This run uses the IHP SG13G2 PDK with a modified .lib file. The gates' delay, capacitance and power values were changed, so the results differ from those of the original IHP SG13G2. The other PDK files (.lef, .gds, wire RC) are unchanged.

--- src/rtl/uart_proto_pkg.sv ---
// Shared UART framing definitions: frame markers, CRC polynomial and receiver state encoding.
package uart_proto_pkg;

    localparam logic [7:0]  FRAME_HEADER = 8'h80;
    localparam logic [7:0]  FRAME_TAIL   = 8'h55;
    localparam logic [7:0]  CRC8_POLY    = 8'h07;
    localparam int unsigned MAX_PAYLOAD  = 11;

    typedef enum logic [3:0] {
        ST_IDLE    = 4'd0,
        ST_PAYLOAD = 4'd1,
        ST_CRC     = 4'd2,
        ST_TAIL    = 4'd3
    } rx_state_e;

    // One byte of CRC-8 (MSB first, no reflection, no final XOR).
    function automatic logic [7:0] crc8_step(input logic [7:0] crc, input logic [7:0] data);
        logic [7:0] c;
        c = crc ^ data;
        for (int i = 0; i < 8; i++) begin
            c = c[7] ? ((c << 1) ^ CRC8_POLY) : (c << 1);
        end
        return c;
    endfunction

endpackage

--- src/rtl/uart_protocol_rx_if.sv ---
// Byte stream from the UART receiver into the framing stage.
interface uart_protocol_rx_if;

    logic       uart_rx_done;
    logic [7:0] uart_rx_data;

    modport master (output uart_rx_done, output uart_rx_data);
    modport slave  (input  uart_rx_done, input  uart_rx_data);

endinterface

--- src/rtl/crc8.sv ---
// Running CRC-8 accumulator shared by the receive and transmit framing paths.
module crc8
    import uart_proto_pkg::*;
(
    input  logic       clk,
    input  logic       rst_n,
    input  logic       crc_en,
    input  logic       crc_clr,
    input  logic [7:0] data_in,
    output logic [7:0] crc_out
);

    always_ff @(posedge clk or negedge rst_n) begin
        if (!rst_n) begin
            crc_out <= 8'h00;
        end else if (crc_clr) begin
            crc_out <= 8'h00;
        end else if (crc_en) begin
            crc_out <= crc8_step(crc_out, data_in);
        end
    end

endmodule

--- src/rtl/uart_protocol_rx.sv ---
// Frame hunter for 0x80 / payload / CRC8 / 0x55 command frames; latches good payloads into rev_data*.
module uart_protocol_rx
    import uart_proto_pkg::*;
#(
    parameter int unsigned PAYLOAD_LEN    = 3,
    parameter logic [7:0]  HEADER         = FRAME_HEADER,
    parameter logic [7:0]  TAIL           = FRAME_TAIL,
    parameter int unsigned TIMEOUT_CYCLES = 50000
) (
    input  logic                clk_50M,
    input  logic                rst_n,
    uart_protocol_rx_if.slave   rx_bus,
    output logic [7:0]          rev_data0,
    output logic [7:0]          rev_data1,
    output logic [7:0]          rev_data2,
    output logic [7:0]          rev_data3,
    output logic [7:0]          rev_data4,
    output logic [7:0]          rev_data5,
    output logic [7:0]          rev_data6,
    output logic [7:0]          rev_data7,
    output logic [7:0]          rev_data8,
    output logic [7:0]          rev_data9,
    output logic [7:0]          rev_data10,
    output logic                recv_done,
    output logic                crc_err,
    output logic                tail_err,
    output logic                timeout_err,
    output logic                busy
);

    localparam int unsigned IDX_W = $clog2(MAX_PAYLOAD);
    localparam int unsigned CNT_W = $clog2(TIMEOUT_CYCLES);

    rx_state_e        state_q;
    logic [IDX_W-1:0] idx_q;
    logic [CNT_W-1:0] tmo_q;
    logic [7:0]       shadow_q [MAX_PAYLOAD];
    logic [7:0]       rev_q    [MAX_PAYLOAD];
    logic [7:0]       crc_out;

    logic       done_c;
    logic [7:0] data_c;
    logic       crc_en_c;
    logic       crc_clr_c;
    logic       tmo_hit_c;

    assign done_c    = rx_bus.uart_rx_done;
    assign data_c    = rx_bus.uart_rx_data;
    assign crc_en_c  = done_c && (state_q == ST_PAYLOAD);
    assign crc_clr_c = done_c && (state_q == ST_IDLE) && (data_c == HEADER);
    // Fires on the edge where the counter would reach its terminal value; a coincident byte wins.
    assign tmo_hit_c = (state_q != ST_IDLE) && !done_c && (tmo_q == CNT_W'(TIMEOUT_CYCLES - 2));

    crc8 u_crc8 (
        .clk     (clk_50M),
        .rst_n   (rst_n),
        .crc_en  (crc_en_c),
        .crc_clr (crc_clr_c),
        .data_in (data_c),
        .crc_out (crc_out)
    );

    always_ff @(posedge clk_50M or negedge rst_n) begin
        if (!rst_n) begin
            state_q     <= ST_IDLE;
            idx_q       <= '0;
            tmo_q       <= '0;
            recv_done   <= 1'b0;
            crc_err     <= 1'b0;
            tail_err    <= 1'b0;
            timeout_err <= 1'b0;
            busy        <= 1'b0;
            for (int i = 0; i < MAX_PAYLOAD; i++) begin
                shadow_q[i] <= 8'h00;
                rev_q[i]    <= 8'h00;
            end
        end else begin
            recv_done   <= 1'b0;
            crc_err     <= 1'b0;
            tail_err    <= 1'b0;
            timeout_err <= 1'b0;

            if (done_c || (state_q == ST_IDLE)) begin
                tmo_q <= '0;
            end else begin
                tmo_q <= tmo_q + CNT_W'(1);
            end

            if (tmo_hit_c) begin
                state_q     <= ST_IDLE;
                timeout_err <= 1'b1;
                busy        <= 1'b0;
                tmo_q       <= '0;
            end else if (done_c) begin
                case (state_q)
                    ST_IDLE: begin
                        if (data_c == HEADER) begin
                            state_q <= ST_PAYLOAD;
                            idx_q   <= '0;
                            busy    <= 1'b1;
                        end
                    end
                    ST_PAYLOAD: begin
                        shadow_q[idx_q] <= data_c;
                        if (idx_q == IDX_W'(PAYLOAD_LEN - 1)) begin
                            state_q <= ST_CRC;
                        end else begin
                            idx_q <= idx_q + IDX_W'(1);
                        end
                    end
                    ST_CRC: begin
                        if (data_c == crc_out) begin
                            state_q <= ST_TAIL;
                        end else begin
                            state_q <= ST_IDLE;
                            crc_err <= 1'b1;
                            busy    <= 1'b0;
                        end
                    end
                    ST_TAIL: begin
                        state_q <= ST_IDLE;
                        busy    <= 1'b0;
                        if (data_c == TAIL) begin
                            recv_done <= 1'b1;
                            for (int i = 0; i < MAX_PAYLOAD; i++) begin
                                if (i < PAYLOAD_LEN) begin
                                    rev_q[i] <= shadow_q[i];
                                end
                            end
                        end else begin
                            tail_err <= 1'b1;
                        end
                    end
                    default: begin
                        state_q <= ST_IDLE;
                        busy    <= 1'b0;
                    end
                endcase
            end
        end
    end

    assign rev_data0  = rev_q[0];
    assign rev_data1  = rev_q[1];
    assign rev_data2  = rev_q[2];
    assign rev_data3  = rev_q[3];
    assign rev_data4  = rev_q[4];
    assign rev_data5  = rev_q[5];
    assign rev_data6  = rev_q[6];
    assign rev_data7  = rev_q[7];
    assign rev_data8  = rev_q[8];
    assign rev_data9  = rev_q[9];
    assign rev_data10 = rev_q[10];

endmodule

--- src/flat_wrapper.sv ---
// flat-port wrapper written by rule: the top's interface ports become plain ports
module uart_protocol_rx_flat import uart_proto_pkg::*;
#(
    parameter int unsigned PAYLOAD_LEN    = 3,
    parameter logic [7:0]  HEADER         = FRAME_HEADER,
    parameter logic [7:0]  TAIL           = FRAME_TAIL,
    parameter int unsigned TIMEOUT_CYCLES = 50000
)
  (clk_50M, rst_n, rev_data0, rev_data1, rev_data2, rev_data3, rev_data4, rev_data5, rev_data6, rev_data7, rev_data8, rev_data9, rev_data10, recv_done, crc_err, tail_err, timeout_err, busy, rx_bus_uart_rx_done, rx_bus_uart_rx_data);
  uart_protocol_rx_if rx_bus_i ();
  input  logic clk_50M;
  input  logic rst_n;
  output logic [7:0] rev_data0;
  output logic [7:0] rev_data1;
  output logic [7:0] rev_data2;
  output logic [7:0] rev_data3;
  output logic [7:0] rev_data4;
  output logic [7:0] rev_data5;
  output logic [7:0] rev_data6;
  output logic [7:0] rev_data7;
  output logic [7:0] rev_data8;
  output logic [7:0] rev_data9;
  output logic [7:0] rev_data10;
  output logic recv_done;
  output logic crc_err;
  output logic tail_err;
  output logic timeout_err;
  output logic busy;
  input wire logic [$bits(rx_bus_i.uart_rx_done)-1:0] rx_bus_uart_rx_done;
  input wire logic [$bits(rx_bus_i.uart_rx_data)-1:0] rx_bus_uart_rx_data;
  assign rx_bus_i.uart_rx_done = rx_bus_uart_rx_done;
  assign rx_bus_i.uart_rx_data = rx_bus_uart_rx_data;
  uart_protocol_rx #(.PAYLOAD_LEN(PAYLOAD_LEN), .HEADER(HEADER), .TAIL(TAIL), .TIMEOUT_CYCLES(TIMEOUT_CYCLES)) u_core (.clk_50M(clk_50M), .rst_n(rst_n), .rx_bus(rx_bus_i), .rev_data0(rev_data0), .rev_data1(rev_data1), .rev_data2(rev_data2), .rev_data3(rev_data3), .rev_data4(rev_data4), .rev_data5(rev_data5), .rev_data6(rev_data6), .rev_data7(rev_data7), .rev_data8(rev_data8), .rev_data9(rev_data9), .rev_data10(rev_data10), .recv_done(recv_done), .crc_err(crc_err), .tail_err(tail_err), .timeout_err(timeout_err), .busy(busy));
endmodule
--- config.mk ---
export PLATFORM = ihp-sg13g2
export DESIGN_NAME = uart_protocol_rx_flat
export DESIGN_NICKNAME = d
export VERILOG_FILES = /design/src/rtl/uart_proto_pkg.sv /design/src/rtl/uart_protocol_rx_if.sv /design/src/rtl/crc8.sv /design/src/rtl/uart_protocol_rx.sv /design/src/flat_wrapper.sv
export SDC_FILE = /design/constraint.sdc
export NUM_CORES = 1
export LEC_CHECK = 0
export BUFFER_PORTS_ARGS = -buffer_cell sg13g2_buf_4
export CORE_ASPECT_RATIO = 0.75
export CORE_UTILIZATION = 30
export CTS_CLUSTER_SIZE = 8
export DETAILED_ROUTE_END_ITERATION = 8
export LIB_FILES = /design/modified/sg13g2_stdcell_typ_1p20V_25C.lib
export PLACE_DENSITY = 0.52
export SLEW_MARGIN = 40
export SYNTH_ARGS = -nofsm -noshare
export SYNTH_HDL_FRONTEND = slang
export SYNTH_SLANG_ARGS = --single-unit
--- constraint.sdc ---
create_clock -name clk_50M -period 1.69 [get_ports clk_50M]
set_clock_uncertainty 0.05 [all_clocks]
set_input_delay 0.507 -clock clk_50M [delete_from_list [all_inputs] [get_ports clk_50M]]
set_output_delay 0.507 -clock clk_50M [all_outputs]
set_load 0.05 [all_outputs]
--- ihp-sg13g2_excerpts/config.mk ---
# Excerpt of ihp-sg13g2/config.mk
# A value set with ?= is a default, which the design's own settings replace.
export DONT_USE_CELLS += \
sg13g2_lgcp_1 \
sg13g2_sighold \
sg13g2_slgcp_1 \
sg13g2_dfrbp_2
export CORE_MARGIN ?= 17.5
export PLACE_DENSITY ?= 0.65
export MIN_ROUTING_LAYER    ?= Metal2
export MAX_ROUTING_LAYER    ?= Metal5
--- ihp-sg13g2_excerpts/tech.lef ---
# Excerpt of ihp-sg13g2/lef/sg13g2_tech.lef
LAYER Metal2
  TYPE ROUTING ;
  DIRECTION VERTICAL ;
  PITCH 0.48 ;
  WIDTH 0.20 ;
END Metal2
LAYER Metal3
  TYPE ROUTING ;
  DIRECTION HORIZONTAL ;
  PITCH 0.42 ;
  WIDTH 0.20 ;
END Metal3
LAYER Metal4
  TYPE ROUTING ;
  DIRECTION VERTICAL ;
  PITCH 0.48 ;
  WIDTH 0.20 ;
END Metal4
LAYER Metal5
  TYPE ROUTING ;
  DIRECTION HORIZONTAL ;
  PITCH 0.42 ;
  WIDTH 0.20 ;
END Metal5
# Excerpt of ihp-sg13g2/lef/sg13g2_stdcell.lef
SITE CoreSite
  CLASS CORE ;
  SIZE 0.48 BY 3.78 ;
END CoreSite
--- ihp-sg13g2_excerpts/setRC.tcl ---
# Excerpt of ihp-sg13g2/setRC.tcl
# Resistance in kohm and capacitance in pF, per um of wire. Final timing uses extracted values instead.
set_layer_rc -layer Metal2 -resistance 2.53519E-03 -capacitance 1.69121E-04
set_layer_rc -layer Metal3 -resistance 1.54329E-03 -capacitance 1.82832E-04
set_layer_rc -layer Metal4 -resistance 6.31424E-04 -capacitance 1.66454E-04
set_layer_rc -layer Metal5 -resistance 6.84051E-04 -capacitance 8.57431E-05
set_wire_rc -signal -resistance 2.07259E-03 -capacitance 1.73072E-04
set_wire_rc -clock -resistance 2.48603E-03 -capacitance 1.44812E-04
--- ihp-sg13g2_excerpts/modified/cells.lib ---
/* modified .lib: these are not the original PDK's values */
/* Excerpt of the modified library that the flow read. It holds, for a selection of cell families,
   the type with the most total area after synthesis (run 1). Some cells of the worst setup path
   after layout (run 1) are included. Some of that path's arcs have their delay table, with only the
   index points near the path's slews and loads. Where several tables fit an arc's edges, the
   slowest sets its delay; tables that set no delay on this path are left out. Further tables are
   examples, with their first few index points only. Everything else is left out. */
/* /design/modified/sg13g2_stdcell_typ_1p20V_25C.lib (modified) */
library (sg13g2_stdcell_typ_1p20V_25C) {
  delay_model : table_lookup;
  capacitive_load_unit (1,pf);
  leakage_power_unit : "1pW";
  time_unit : "1ns";
  voltage_unit : "1V";
  nom_voltage : 1.2;
  power_lut_template (POWER_7x7ds1) {
    variable_1 : input_transition_time;
    variable_2 : total_output_net_capacitance;
  }
  lu_table_template (TIMING_DELAY_7x7ds1) {
    variable_1 : input_net_transition;
    variable_2 : total_output_net_capacitance;
  }
  power_lut_template (passive_POWER_7x1ds1) {
    variable_1 : input_transition_time;
  }
  cell (sg13g2_a21o_1) {
    area : 12.7008;
    cell_leakage_power : 99.7265;
    pin (X) {
      direction : "output";
      function : "((A1*A2)+B1)";
      timing () {
        related_pin : "A1";
        timing_sense : positive_unate;
        timing_type : combinational;
        cell_rise (TIMING_DELAY_7x7ds1) {
          index_1 ("0.0186, 0.0966");
          index_2 ("0.001, 0.0234, 0.039");
          values ( \
            "0.0953071, 0.178723, 0.230658", \
            "0.137639, 0.221202, 0.273112" \
          );
        }
      }
    }
    pin (A1) {
      direction : "input";
      capacitance : 0.00192948;
    }
    pin (A2) {
      direction : "input";
      capacitance : 0.00199321;
    }
    pin (B1) {
      direction : "input";
      capacitance : 0.00186846;
    }
  }
  cell (sg13g2_and4_1) {
    area : 14.5152;
    cell_leakage_power : 85.069;
    pin (X) {
      direction : "output";
      function : "(A*B*C*D)";
      timing () {
        related_pin : "A";
        timing_sense : positive_unate;
        timing_type : combinational;
        cell_rise (TIMING_DELAY_7x7ds1) {
          index_1 ("0.0186, 0.0966");
          index_2 ("0.001, 0.0234, 0.039");
          values ( \
            "0.0819238, 0.141588, 0.174397", \
            "0.103579, 0.163737, 0.196488" \
          );
        }
      }
    }
    pin (A) {
      direction : "input";
      capacitance : 0.00182472;
    }
    pin (B) {
      direction : "input";
      capacitance : 0.00192176;
    }
    pin (C) {
      direction : "input";
      capacitance : 0.00191822;
    }
    pin (D) {
      direction : "input";
      capacitance : 0.00192435;
    }
  }
  cell (sg13g2_buf_1) {
    area : 7.2576;
    cell_leakage_power : 52.9522;
    pin (X) {
      direction : "output";
      function : "A";
      timing () {
        related_pin : "A";
        timing_sense : positive_unate;
        timing_type : combinational;
        cell_rise (TIMING_DELAY_7x7ds1) {
          index_1 ("0.0186, 0.0966, 0.174, 0.3294");
          index_2 ("0.001, 0.0234, 0.039, 0.0648");
          values ( \
            "0.056659, 0.131459, 0.181136, 0.263134", \
            "0.0945907, 0.17012, 0.219877, 0.301747", \
            "0.118318, 0.194688, 0.244351, 0.326358", \
            "0.151515, 0.231083, 0.280652, 0.362289" \
          );
        }
      }
      internal_power () {
        related_pin : "A";
        rise_power (POWER_7x7ds1) {
          index_1 ("0.0186, 0.0966");
          index_2 ("0.001, 0.0234");
          values ( \
            "0.0078859, 0.0084517", \
            "0.00751141, 0.00797517" \
          );
        }
      }
    }
    pin (A) {
      direction : "input";
      capacitance : 0.00165227;
    }
  }
  cell (sg13g2_buf_4) {
    area : 14.5152;
    pin (X) {
      direction : "output";
      function : "A";
      timing () {
        related_pin : "A";
        timing_sense : positive_unate;
        timing_type : combinational;
        cell_fall (TIMING_DELAY_7x7ds1) {
          index_1 ("0.0186, 0.0966");
          index_2 ("0.001, 0.0936");
          values ( \
            "0.0711868, 0.144376", \
            "0.113823, 0.188163" \
          );
        }
      }
    }
    pin (A) {
      direction : "input";
      capacitance : 0.00270257;
    }
  }
  cell (sg13g2_dfrbpq_1) {
    area : 48.9888;
    cell_leakage_power : 260.363;
    pin (Q) {
      direction : "output";
      function : "IQ";
      timing () {
        related_pin : "CLK";
        timing_sense : non_unate;
        timing_type : rising_edge;
        cell_rise (TIMING_DELAY_7x7ds1) {
          index_1 ("0.0186, 0.0966");
          index_2 ("0.001, 0.0234, 0.039");
          values ( \
            "0.153186, 0.217125, 0.259575", \
            "0.190005, 0.254508, 0.297071" \
          );
        }
      }
    }
    pin (CLK) {
      direction : "input";
      capacitance : 0.00227114;
      internal_power () {
        rise_power (passive_POWER_7x1ds1) {
          index_1 ("0.0186, 0.0966");
          values ( \
            "0.0182272, 0.0175898" \
          );
        }
      }
    }
    pin (D) {
      direction : "input";
      capacitance : 0.00116409;
    }
    pin (RESET_B) {
      direction : "input";
      capacitance : 0.00417106;
    }
    ff (IQ,IQN) {
      clear : "RESET_B'";
      clocked_on : "CLK";
      next_state : "D";
    }
  }
  cell (sg13g2_inv_1) {
    area : 5.4432;
    cell_leakage_power : 39.062;
    pin (Y) {
      direction : "output";
      function : "!(A)";
      timing () {
        related_pin : "A";
        timing_sense : negative_unate;
        timing_type : combinational;
        cell_rise (TIMING_DELAY_7x7ds1) {
          index_1 ("0.0186, 0.0966");
          index_2 ("0.001, 0.0234");
          values ( \
            "0.0222099, 0.0916887", \
            "0.0430201, 0.137569" \
          );
        }
      }
    }
    pin (A) {
      direction : "input";
      capacitance : 0.00212191;
    }
  }
  cell (sg13g2_mux2_1) {
    area : 18.144;
    cell_leakage_power : 165.047;
    pin (X) {
      direction : "output";
      function : "(!S*A0)+(S*A1)";
      internal_power () {
        related_pin : "S";
        rise_power (POWER_7x7ds1) {
          index_1 ("0.0186, 0.0966, 0.174");
          index_2 ("0.001, 0.0234, 0.039");
          values ( \
            "0.0139782, 0.0145643, 0.0146067", \
            "0.0138376, 0.014394, 0.0144839", \
            "0.0137895, 0.0142369, 0.0143317" \
          );
        }
      }
    }
    pin (A0) {
      direction : "input";
      capacitance : 0.00247469;
    }
    pin (A1) {
      direction : "input";
      capacitance : 0.0025673;
    }
    pin (S) {
      direction : "input";
      capacitance : 0.00449478;
    }
  }
  cell (sg13g2_mux2_2) {
    area : 19.9584;
    pin (X) {
      direction : "output";
      function : "(!S*A0)+(S*A1)";
      timing () {
        related_pin : "S";
        timing_sense : negative_unate;
        timing_type : combinational;
        when : "(A0 * !A1)";
        cell_fall (TIMING_DELAY_7x7ds1) {
          index_1 ("0.0966, 0.174");
          index_2 ("0.001, 0.0468");
          values ( \
            "0.141121, 0.198679", \
            "0.156676, 0.214091" \
          );
        }
      }
    }
    pin (A0) {
      direction : "input";
      capacitance : 0.00246715;
    }
    pin (A1) {
      direction : "input";
      capacitance : 0.00255899;
    }
    pin (S) {
      direction : "input";
      capacitance : 0.00448754;
    }
  }
  cell (sg13g2_nand2_1) {
    area : 7.2576;
    cell_leakage_power : 34.9356;
    pin (Y) {
      direction : "output";
      function : "!(A*B)";
    }
    pin (A) {
      direction : "input";
      capacitance : 0.00222217;
    }
    pin (B) {
      direction : "input";
      capacitance : 0.00229315;
    }
  }
  cell (sg13g2_nand4_1) {
    area : 10.8864;
    pin (Y) {
      direction : "output";
      function : "!(A*B*C*D)";
      timing () {
        related_pin : "C";
        timing_sense : negative_unate;
        timing_type : combinational;
        cell_fall (TIMING_DELAY_7x7ds1) {
          index_1 ("0.0966, 0.174");
          index_2 ("0.001, 0.0234");
          values ( \
            "0.0859688, 0.235424", \
            "0.100666, 0.256799" \
          );
        }
      }
    }
    pin (A) {
      direction : "input";
      capacitance : 0.00221069;
    }
    pin (B) {
      direction : "input";
      capacitance : 0.00231796;
    }
    pin (C) {
      direction : "input";
      capacitance : 0.00233238;
    }
    pin (D) {
      direction : "input";
      capacitance : 0.00230949;
    }
  }
  cell (sg13g2_nor2_1) {
    area : 7.2576;
    cell_leakage_power : 48.9249;
    pin (Y) {
      direction : "output";
      function : "!(A+B)";
    }
    pin (A) {
      direction : "input";
      capacitance : 0.00307109;
    }
    pin (B) {
      direction : "input";
      capacitance : 0.00294825;
    }
  }
  cell (sg13g2_nor4_2) {
    area : 21.7728;
    pin (Y) {
      direction : "output";
      function : "!(A+B+C+D)";
      timing () {
        related_pin : "D";
        timing_sense : negative_unate;
        timing_type : combinational;
        cell_rise (TIMING_DELAY_7x7ds1) {
          index_1 ("0.0966, 0.174");
          index_2 ("0.001, 0.0468");
          values ( \
            "0.102114, 0.431327", \
            "0.123204, 0.463546" \
          );
        }
      }
    }
    pin (A) {
      direction : "input";
      capacitance : 0.00581647;
    }
    pin (B) {
      direction : "input";
      capacitance : 0.00577433;
    }
    pin (C) {
      direction : "input";
      capacitance : 0.00572878;
    }
    pin (D) {
      direction : "input";
      capacitance : 0.00558931;
    }
  }
  cell (sg13g2_o21ai_1) {
    area : 9.072;
    cell_leakage_power : 72.1848;
    pin (Y) {
      direction : "output";
      function : "!((A1+A2)*B1)";
      timing () {
        related_pin : "A1";
        timing_sense : negative_unate;
        timing_type : combinational;
        cell_rise (TIMING_DELAY_7x7ds1) {
          index_1 ("0.0186, 0.0966");
          index_2 ("0.001, 0.0234");
          values ( \
            "0.0574837, 0.192319", \
            "0.0819995, 0.220188" \
          );
        }
      }
    }
    pin (A1) {
      direction : "input";
      capacitance : 0.00279839;
    }
    pin (A2) {
      direction : "input";
      capacitance : 0.0027727;
    }
    pin (B1) {
      direction : "input";
      capacitance : 0.00266399;
    }
  }
  cell (sg13g2_or2_1) {
    area : 9.072;
    cell_leakage_power : 64.3412;
    pin (X) {
      direction : "output";
      function : "(A+B)";
      timing () {
        related_pin : "A";
        timing_sense : positive_unate;
        timing_type : combinational;
        cell_rise (TIMING_DELAY_7x7ds1) {
          index_1 ("0.0186, 0.0966, 0.174");
          index_2 ("0.001, 0.0234, 0.039");
          values ( \
            "0.0360747, 0.0782982, 0.106095", \
            "0.0598595, 0.102418, 0.130249", \
            "0.0751981, 0.118313, 0.146118" \
          );
        }
      }
    }
    pin (A) {
      direction : "input";
      capacitance : 0.00222187;
    }
    pin (B) {
      direction : "input";
      capacitance : 0.00206741;
    }
  }
  cell (sg13g2_tielo) {
    area : 7.2576;
    cell_leakage_power : 28.3455;
    pin (L_LO) {
      direction : "output";
      function : "0";
    }
  }
  cell (sg13g2_xnor2_1) {
    area : 14.5152;
    cell_leakage_power : 130.494;
    pin (Y) {
      direction : "output";
      function : "!(A^B)";
      timing () {
        related_pin : "A";
        timing_sense : non_unate;
        timing_type : combinational;
        cell_rise (TIMING_DELAY_7x7ds1) {
          index_1 ("0.0186, 0.0966");
          index_2 ("0.001, 0.0234");
          values ( \
            "0.0456927, 0.156589", \
            "0.0688278, 0.18361" \
          );
        }
      }
    }
    pin (A) {
      direction : "input";
      capacitance : 0.0047223;
    }
    pin (B) {
      direction : "input";
      capacitance : 0.00427418;
    }
  }
}
# results with the modified .lib
# --- The excerpt's cells in the synthesized netlist (run 1) ---
synth_cell_usage:
  columns: ["lib_cell", "n", "area_um2"]
  rows:
  - ["dfrbpq_1", 83, 4066.1]
  - ["mux2_1", 41, 743.9]
  - ["buf_1", 72, 522.5]
  - ["xnor2_1", 27, 391.9]
  - ["nor2_1", 24, 174.2]
  - ["mux2_2", 8, 159.7]
  - ["nand2_1", 18, 130.6]
  - ["nand4_1", 11, 119.8]
  - ["a21o_1", 9, 114.3]
  - ["o21ai_1", 11, 99.8]
  - ["inv_1", 10, 54.4]
  - ["or2_1", 5, 45.4]
  - ["and4_1", 2, 29.0]
  - ["nor4_2", 1, 21.8]
  - ["buf_4", 1, 14.5]
  - ["tielo", 1, 7.3]
  - ["other types (19)", 79, 918.0]
  - ["total", 403, 7613.2]

# --- Cell delays on the worst setup path of the routed design (run 1) ---
# Loads are pin plus wire capacitance. Wire resistance can move a delay away from a plain table lookup.
layout_launch:
  path_type: "input-to-reg"
  input_arrival_ns: 0.5070
layout_arcs:
  columns: ["lib_cell", "pins", "edges", "input_wire_delay_ns", "input_transition_ns", "fanout", "load_cap_pF", "cell_delay_ns"]
  rows:
  - ["buf_4", "A to X", "fall to fall", 0.0001, 0.0002, 5, 0.0262, 0.0808]
  - ["nor3_2", "A to Y", "fall to rise", 0.0004, 0.0377, 3, 0.0105, 0.1400]
  - ["nand4_1", "C to Y", "rise to fall", 0.0001, 0.1200, 2, 0.0100, 0.1509]
  - ["nor4_2", "D to Y", "fall to rise", 0.0001, 0.1183, 2, 0.0072, 0.1528]
  - ["buf_1", "A to X", "rise to rise", 0.0001, 0.1526, 2, 0.0081, 0.1359]
  - ["buf_1", "A to X", "rise to rise", 0.0001, 0.0521, 6, 0.0340, 0.1815]
  - ["mux2_2", "S to X", "rise to fall", 0.0001, 0.1640, 1, 0.0015, 0.1553]
layout_path_end:
  t_arrival_ns: 1.5051
  required_ns: 1.8225
  path_slack_ns: 0.3174

# results with the modified .lib
==> flow_summary_export.csv, run 1 <==
group,metric,value,unit
clocking,cts-resized-gates,0,
floorplanning,initial_core_util,0.305,
clocking,clkTransAtPathRegs,0.03,ns
timing,slew-limit-headroom,0.874,
timing,fmax,729,MHz
setup_path,arrival,1.51,ns
layout,antenna_cells,0,
placement,pre_cts_ws,0.0192,ns
layout,fin_nets,493,
timing,fin_crit_sh,0.812,
clocking,clk_latency,0.29,ns
setup_path,worst-setup-path-type,"in2reg",
synthesis,synth_area,7610,µm²
synthesis,synth.yosys.seq_area_share,0.534,
setup_path,crit_chain,"buf_4, nor3_2, nand4_1, nor4_2, buf_1, buf_1, mux2_2",
setup_path,cp_common_cell,"buf_1",
synthesis,post_synth_inst_count,403,
clocking,cts_inserted_buffers,17,
floorplanning,num_io_pins,104,
detailed_routing,drc,0,
global_routing,grt.overflow.total,0,
timing,layout_min_cycle_time,1.37,ns
floorplanning,die_w,219,µm
floorplanning,rows,36,
placement,placed_cell_area,8240,µm²
timing,maxSlewViolCount,0,
detailed_routing,wl_metal3,6880,µm
pwr,ir_drop,14.3,mV
synthesis,synth_comb_area_leader,"simple AND/OR/NAND/NOR gates",
synthesis,yosys_register_bits,83,
clocking,cts_buffer_depth,2,
floorplanning,die_h,173,µm
timing,tns,0,ns
synthesis,avgSynthCellArea,18.9,µm²
global_routing,grt_first_pass_wirelength,21900,µm
layout,area_delta_synth_final,19.0,%
detailed_routing,drt-initial-drc-count,50,
detailed_routing,first_pass_iters,4,
run,drv_cap,0,
placement,gp_congestion,0.506,
timing,final-hold-violation-count,0,
timing,rsz0062_at_grt,"no",
pwr,p_leak,518,nW
global_routing,antenna_found_initial,0,
synthesis,synth_cell_type_count,35,
clocking,post-cts-setup-buffer-count,0,
clocking,clock-sinks,83,
layout,fin_area,9060,µm²
synthesis,yosys.area_share.simple,0.136,
detailed_routing,avgViaCountPerCell,5.52,
clocking,h-tree-depth,4,
status,outcome,"finished, violations left",
status,failed_checks,"fanout limit",
setup_path,cpPeakStageDelay,0.18,ns
setup_path,crit_fanout,6,
setup_path,crit_path_end_kind,"flop",
setup_path,crit_family,"simple AND/OR/NAND/NOR gates",
detailed_routing,antenna_left,0,
synthesis,synth_xor_area_frac,0.0686,
global_routing,grt_start_max_net_pins,17,
synthesis,yosys_warnings,1,
detailed_routing,dr_wl_metal4,60,µm
timing,drv_fanout,1,
synthesis,synth_compound_area_frac,0.0412,
pwr,powerDensity,1060,nW/µm²
timing,setup_viol,0,
clocking,clk_root_buffer_cell,"buf_8",
floorplanning,coreArea,25000,µm²
pwr,power,9.58,mW
setup_path,critPathBufInv,3,
global_routing,grt_pass1_vias,3088,
clocking,hold_buffers,0,
placement,io_buffers,39,
timing,tightest_slew,0.316,ns
setup_path,worst_path_max_delay_cell,"buf_1",
timing,postLayoutSetupSlackWorst,0.317,ns
setup_path,startpoint_type,"input pin",
detailed_routing,routedWlPerCell,28.4,µm
synthesis,muxShareOfSynthArea,0.119,
detailed_routing,wl_metal2,7030,µm
floorplanning,dieArea,37900,µm²
setup_path,critical_path_required,1.82,ns
detailed_routing,vias,2720,
layout,drive_gt1_frac,0.152,
floorplanning,taps,0,
hold_path,min_path_type,"reg2reg",
global_routing,grt_usage,0.0516,
detailed_routing,wl,14000,µm
clocking,cts_tree,"built",
placement,hpwl,11000,µm
-- synth_stat cells, drive strengths merged --
master	n	area, µm²
a21o	9	114
a21oi	5	45.4
a221oi	3	43.5
a22oi	1	10.8
and2	3	27.2
and3	1	12.7
and4	2	29.0
buf	83	708
dfrbpq	83	4070
inv	10	54.4
mux2	49	904
nand2	18	131
nand2b	9	81.6
nand3	9	81.6
nand3b	1	12.7
nand4	11	120
nor2	26	196
nor2b	5	45.4
nor3	12	123
nor4	5	65.3
o21ai	11	99.8
or2	5	45.4
or3	3	38.1
or4	2	29.0
tielo	1	7.26
xnor2	27	392
xor2	9	131
-- state kept, by name, indices dropped and copies added, names as in the netlist --
signal                 cells
u_core.busy                1
u_core.crc_err             1
u_core.idx_q               4
u_core.recv_done           1
u_core.rev_data0           8
u_core.rev_data1           8
u_core.rev_data2           8
u_core.shadow_q           24
u_core.state_q             2
u_core.tail_err            1
u_core.timeout_err         1
u_core.tmo_q              16
u_core.u_crc8.crc_out      8
-- layout by cell type, fill, tap and decap left out --
cell	count
nor3_2	2
xor2_1	9
nand2_1	18
tielo	64
and3_1	1
nor4_2	1
nor2_1	24
a221oi_1	3
buf_16	16
buf_4	39
or4_1	2
nand2b_1	9
and4_1	2
a21oi_1	5
nand4_1	11
buf_2	6
or2_1	5
or3_1	3
nor2b_1	5
nor4_1	4
buf_1	35
nor2_2	2
xnor2_1	27
nor3_1	10
nand3b_1	1
mux2_1	41
nand3_1	9
and2_1	3
mux2_2	8
dfrbpq_1	83
a22oi_1	1
buf_8	1
a21o_1	9
o21ai_1	11
inv_1	23
-- stage by stage --
stage,hold slack [ns],cells,utilization
floorplan,0.195,466,-
global placement,0.206,463,0.330
detailed placement,0.207,463,0.330
CTS,0.216,493,0.363
global route,0.235,493,0.363
finish,0.216,493,0.363
-- cell families after synthesis --
family,count (synthesis)
AND/OR/NAND/NOR,112
buffers and inverters,93
flip-flops,83
multiplexers,49
XOR/XNOR,36
AO/OA/AOI/OAI,29
other,1
-- routing by layer --
metal / vias to the layer above / track usage / share of wire
Metal1: 1468 / - / -
Metal2: 1236 / 0.115 / 0.50
Metal3: 16 / 0.0929 / 0.49
Metal4: 0 / 0 / 0.0043
Metal5: - / 0 / 0
-- power by group --
part	total (mW)	switching (mW)	internal, mW
Sequential	5.64	0.198	5.44
Combinational	1.43	0.590	0.844
Clock	2.51	0.531	1.98
Total	9.58	1.32	8.26
-- worst register-to-register path, stage by stage (launching register included) --
cell and delay, ns:
dfrbpq_1 0.20, buf_1 0.17, nand3b_1 0.27, buf_1 0.22, nor3_1 0.14, a21o_1 0.11
-- path summary, 6_finish.rpt --
check	slack [ns]	startpoint	depth (start not counted)	end
setup / recovery	0.32	rx_bus_uart_rx_data[5]	7	u_core.rev_data0[1]
hold / removal	0.22	u_core.u_crc8.crc_out[7]	2	u_core.u_crc8.crc_out[7]
setup reg to reg	0.41	u_core.state_q[0]	5	u_core.u_crc8.crc_out[3]
hold reg to reg	0.22	u_core.u_crc8.crc_out[7]	2	u_core.u_crc8.crc_out[7]
max in group asynchronous	0.70	rst_n	3	u_core.idx_q[0]
min in group asynchronous	0.38	rst_n	1	u_core.shadow_q[84]
-- layout make-up --
class / instances / area (µm²)
repair buffers: 80 / 875
multi-input cells: 226 / 2780
flip-flops and latches: 83 / 4070
fillers: 1562 / 15900
tie cells: 64 / 464
inverters: 10 / 54.4
clock buffers: 17 / 749
clock inverters: 13 / 70.8
Note: power is estimated with default switching activity, not from simulation.
==> inputs of run 2 (changes only) <==
- PLACE_DENSITY: 0.52 -> 0.5
- clock period: 1.69 -> 1.4 ns (I/O delays scaled with it)
# results with the modified .lib
==> flow_summary_export.csv, run 2 (synthesis gave the netlist of run 1 again) <==
group,metric,value,unit
floorplanning,dieArea,37900,µm²
timing,fin_crit_sh,0.891,
detailed_routing,first_pass_iters,4,
detailed_routing,antenna_left,0,
placement,gp_congestion,0.545,
floorplanning,coreArea,25000,µm²
clocking,clock-sinks,83,
timing,final-hold-violation-count,0,
clocking,clk_root_buffer_cell,"buf_8",
timing,postLayoutSetupSlackWorst,0.152,ns
layout,antenna_cells,0,
detailed_routing,avgViaCountPerCell,5.39,
run,drv_cap,0,
detailed_routing,vias,2812,
global_routing,grt_util_metal4,0,
global_routing,grt_first_pass_wirelength,22100,µm
layout,regMostFlops,"u_core.shadow_q",
setup_path,critical_path_required,1.53,ns
layout,layout_commonest_cell,"dfrbpq_1",
timing,tightest_slew,0.355,ns
floorplanning,rows,36,
clocking,cts-resized-gates,0,
timing,layout_min_cycle_time,1.25,ns
global_routing,grt_usage,0.0513,
global_routing,grt_pass1_vias,3162,
floorplanning,initial_core_util,0.305,
pwr,netSwitchingPower,1.61,mW
global_routing,busiest_layer,"Metal2",
timing,slew-limit-headroom,0.858,
setup_path,worst-setup-path-type,"reg2reg",
global_routing,grtUsagemetal3,0.0916,
clocking,hold_buffers,0,
setup_path,crit_fanout,7,
hold_path,min_path_type,"reg2reg",
detailed_routing,wl,14200,µm
floorplanning,die_w,219,µm
layout,final_cell_mix,"83 x dfrbpq_1, 64 x tielo, 59 x buf_1",
status,outcome,"finished, violations left",
layout,drive_gt1_frac,0.155,
setup_path,arrival,1.38,ns
pwr,p_leak,511,nW
setup_path,crit_path_end_kind,"flop",
layout,fin_area,9290,µm²
timing,drv_fanout,1,
pwr,powerDensity,1250,nW/µm²
timing,setup_viol,0,
timing,fmax,801,MHz
global_routing,grtUsagemetal2,0.115,
clocking,clkTransAtPathRegs,0.03,ns
timing,rsz0062_at_grt,"no",
detailed_routing,drc,0,
layout,largest_reg_flops,24,
clocking,cts_inserted_buffers,17,
detailed_routing,drt-initial-drc-count,122,
floorplanning,die_h,173,µm
layout,fin_nets,522,
pwr,power.internal,10.0,mW
clocking,clk_latency,0.29,ns
floorplanning,num_io_pins,104,
global_routing,grt_start_max_net_pins,17,
pwr,pwr-share-clk,0.262,
pwr,switching_share,0.139,
placement,io_buffers,39,
clocking,post-cts-setup-buffer-count,0,
placement,pre_cts_ws,-0.140,ns
clocking,cts_buffer_depth,2,
clocking,h-tree-depth,4,
placement,placed_cell_area,8470,µm²
detailed_routing,routedWlPerCell,27.1,µm
global_routing,grt.overflow.total,0,
timing,maxSlewViolCount,0,
setup_path,startpoint_type,"flop",
placement,hpwl,11400,µm
pwr,ir_drop,12.0,mV
layout,top_regs,"u_core.shadow_q (24), u_core.tmo_q (16)",
global_routing,antenna_found_initial,0,
status,failed_checks,"fanout limit",
clocking,cts_tree,"built",
pwr,share_comb_of_total_power,0.153,
layout,postLayoutCoreUtil,0.372,
pwr,seqPwrFrac,0.585,
floorplanning,taps,0,
layout,area_delta_synth_final,22.0,%
run 2: cell count changes in the layout (fill, tap and decap cells not counted), sizes merged:
cell / previous run / this run
buf: 97 / 126
run 2: final timing paths:
| kind | from | to | slack, ns | cells after the start |
|---|---|---|---|---|
| hold reg to reg | u_core.u_crc8.crc_out[7] | u_core.u_crc8.crc_out[7] | 0.22 | 2 |
| hold / removal | u_core.u_crc8.crc_out[7] | u_core.u_crc8.crc_out[7] | 0.22 | 2 |
| min in group asynchronous | rst_n | u_core.shadow_q[75] | 0.42 | 2 |
| max in group asynchronous | rst_n | u_core.rev_data2[1] | 0.58 | 3 |
| setup reg to reg | u_core.state_q[0] | u_core.rev_data2[5] | 0.15 | 6 |
| setup / recovery | u_core.state_q[0] | u_core.rev_data2[5] | 0.15 | 6 |
run 2: layer usage:
| metal | vias to the layer above | wire length (µm) | part of all wire |
|---|---|---|---|
| Metal4 | 0 | 130 | 0.0092 |
| Metal1 | 1528 | - | - |
| Metal2 | 1266 | 7080 | 0.50 |
| Metal5 | - | 0 | 0 |
| Metal3 | 18 | 6960 | 0.49 |
run 2: final cells by class:
type	count	area (µm²)
Inverter	10	54.4
Tie cell	64	464
Clock inverter	13	70.8
Sequential cell	83	4070
Fill cell	1575	15700
Timing Repair Buffer	109	1090
Clock buffer	17	749
Multi-Input combinational cell	226	2790
run 2: power by group through the flow:
| stage | sequential (mW) | combinational, mW | clock [mW] |
|---|---|---|---|
| 6_report | 6.81 | 1.78 | 3.05 |
| 5_1_grt | 6.87 | 1.94 | 3.19 |
| 4_1_cts | 6.82 | 1.78 | 3.09 |
| 3_5_place_dp | 6.88 | 1.77 | 0 |
| 3_3_place_gp | 6.87 | 1.76 | 0 |
| 2_1_floorplan | 6.78 | 1.48 | 0 |
run 2: critical path: stages, from the launching register on:
cell and delay (ns):
dfrbpq_1 0.22, nand2b_1 0.13, nand2_1 0.10, nor4_2 0.19
buf_2 0.20, buf_1 0.13, mux2_1 0.12
run 2: stage by stage:
step | instances | total power, mW | TNS, ns | hold slack, ns
floorplan | 466 | 8.25 | -3.17 | 0.195
global placement | 492 | 8.63 | -1.54 | 0.215
detailed placement | 492 | 8.64 | -2.50 | 0.214
CTS | 522 | 11.7 | 0 | 0.223
global route | 522 | 12.0 | 0 | 0.235
finish | 522 | 11.6 | 0 | 0.221
==> inputs of run 3 (changes only) <==
- CORE_UTILIZATION: 30 -> 55
- PLACE_DENSITY: 0.5 -> 0.83
# results with the modified .lib
==> flow_summary_export.csv, run 3 (synthesis gave the netlist of run 1 again) <==
group,metric,value,unit
floorplanning,coreArea,13300,µm²
placement,dp_cells,482,
pwr,ir_drop,17.0,mV
floorplanning,taps,0,
placement,gp_congestion,0.558,
layout,regMostFlops,"u_core.shadow_q",
layout,area_delta_synth_final,16.4,%
timing,slew-limit-headroom,0.873,
clocking,clock-sinks,83,
timing,setup_viol,0,
detailed_routing,avgViaCountPerCell,5.55,
setup_path,worst_path_max_delay_cell,"dfrbpq_1",
hold_path,min_path_type,"reg2reg",
timing,rsz0062_at_grt,"no",
clocking,cts_tree,"built",
layout,layout_commonest_cell,"dfrbpq_1",
global_routing,antenna_found_initial,0,
setup_path,r2r-end,"u_core.shadow_q[83]",
clocking,h-tree-depth,4,
detailed_routing,antenna_left,0,
floorplanning,dieArea,23400,µm²
clocking,cts_buffer_depth,2,
pwr,share_comb_of_total_power,0.174,
clocking,hold_buffers,0,
setup_path,crit_chain,"nand2b_1, nor2_2, nand2_1, nor3_2, buf_2, mux2_2",
hold_path,worstHoldStart,"u_core.u_crc8.crc_out[7]",
pwr,seqPwrFrac,0.656,
timing,maxSlewViolCount,0,
clocking,clk_root_buffer_cell,"buf_4",
floorplanning,num_io_pins,104,
status,failed_checks,"fanout limit",
clocking,post-cts-setup-buffer-count,0,
detailed_routing,routedWlPerCell,26.7,µm
setup_path,cpPeakStageDelay,0.20,ns
layout,fin_cells,512,
setup_path,arrival,1.41,ns
floorplanning,initial_core_util,0.572,
global_routing,grt.overflow.total,0,
detailed_routing,drt-initial-drc-count,168,
layout,final_cell_mix,"83 x dfrbpq_1, 64 x tielo, 45 x buf_1",
setup_path,crit_path_end_kind,"flop",
clocking,clkTransAtPathRegs,0.04,ns
pwr,netSwitchingPower,1.53,mW
layout,register_area,4070,µm²
global_routing,grt_pass1_vias,3115,
clocking,cts_inserted_buffers,17,
global_routing,grt_first_pass_wirelength,21500,µm
clocking,cts-resized-gates,0,
pwr,power.internal,8.84,mW
detailed_routing,vias,2841,
timing,hold_ws,0.214,ns
floorplanning,die_w,171,µm
pwr,switching_share,0.147,
status,outcome,"finished, violations left",
global_routing,grt_usage,0.0808,
layout,fin_nets,512,
setup_path,critPathBufInv,1,
setup_path,startpoint_type,"flop",
layout,largest_reg_flops,24,
timing,tightest_slew,0.317,ns
setup_path,crit_family,"simple AND/OR/NAND/NOR gates",
setup_path,critical_path_required,1.58,ns
layout,drive_gt1_frac,0.166,
hold_path,min_delay_worst_endpoint,"u_core.u_crc8.crc_out[7]",
detailed_routing,drc,0,
floorplanning,die_h,137,µm
floorplanning,rows,26,
setup_path,crit_fanout,8,
timing,drv_fanout,1,
timing,layout_min_cycle_time,1.23,ns
setup_path,timing.rr.start,"u_core.state_q[0]",
pwr,p_leak,171,nW
setup_path,worst-setup-path-type,"reg2reg",
clocking,clk_latency,0.34,ns
setup_path,worst-r2r-setup-slack,0.17,ns
setup_path,reg2regPathDepth,6,
pwr,powerDensity,1170,nW/µm²
layout,antenna_cells,0,
hold_path,hold_depth,2,
detailed_routing,wl,13700,µm
global_routing,grt_start_max_net_pins,17,
timing,fin_crit_sh,0.876,
layout,multiInputGateArea,2790,µm²
layout,top_regs,"u_core.shadow_q (24), u_core.tmo_q (16)",
placement,io_buffers,39,
placement,hpwl,10900,µm
timing,fmax,815,MHz
run,drv_cap,0,
timing,final-hold-violation-count,0,
layout,layout.filler_cells,604,
timing,tns,0,ns
pwr,pwr-share-clk,0.169,
detailed_routing,first_pass_iters,4,
==> run 3: changes by cell type in the layout (fill, tap and decap cells not counted), sizes merged <==
cell	change
buf	-10
==> run 3: worst reg2reg max path: stages (launching register included) <==
cell and delay, ns:
dfrbpq_1 0.20, nand2b_1 0.19, nor2_2 0.12, nand2_1 0.11
nor3_2 0.10, buf_2 0.20, mux2_2 0.15
==> run 3: power groups by stage <==
| stage | clock network, mW | logic (mW) | registers [mW] |
|---|---|---|---|
| CTS | 1.78 | 1.80 | 6.80 |
| detailed placement | 0 | 1.78 | 6.87 |
| finish | 1.76 | 1.81 | 6.80 |
| floorplan | 0 | 1.48 | 6.78 |
| global route | 1.88 | 1.94 | 6.85 |
| global placement | 0 | 1.72 | 6.84 |
==> run 3: cell type report <==
| cell class | instances | area share |
|---|---|---|
| Clock buffer | 17 | 0.0442 |
| Clock inverter | 13 | 0.00798 |
| Inverter | 10 | 0.00614 |
| Multi-Input combinational cell | 226 | 0.315 |
| Sequential cell | 83 | 0.459 |
| Tie cell | 64 | 0.0524 |
| Timing Repair Buffer | 99 | 0.116 |
==> run 3: layer usage <==
layer / global-route usage / vias up / wire [µm]
Metal5: 0 / - / 0
Metal1: - / 1511 / -
Metal4: 0.000945 / 0 / 248
Metal2: 0.198 / 1276 / 7350
Metal3: 0.130 / 54 / 6080
==> run 3: stage by stage <==
step / setup WS (ns) / util / cell area [µm²] / total power [mW]
2_1_floorplan: -0.160 / - / 8100 / 8.25
3_3_place_gp: -0.0640 / 0.632 / 8400 / 8.56
3_5_place_dp: -0.110 / 0.632 / 8400 / 8.65
4_1_cts: 0.181 / 0.666 / 8870 / 10.4
5_1_grt: 0.0404 / 0.666 / 8870 / 10.7
6_report: 0.174 / 0.666 / 8870 / 10.4
==> run 3: worst max-delay path by stage <==
stage / startpoint / endpoint / slack [ns] / depth (start not counted)
CTS: u_core.state_q[0] / u_core.busy / 0.18 / 7
detailed placement: rx_bus_uart_rx_data[1] / u_core.u_crc8.crc_out[4] / -0.11 / 8
finish: u_core.state_q[0] / u_core.shadow_q[83] / 0.17 / 6
floorplan: rx_bus_uart_rx_data[3] / u_core.rev_data0[4] / -0.16 / 6
global placement: rx_bus_uart_rx_data[5] / u_core.rev_data2[3] / -0.06 / 7
global route: u_core.state_q[0] / u_core.busy / 0.04 / 7
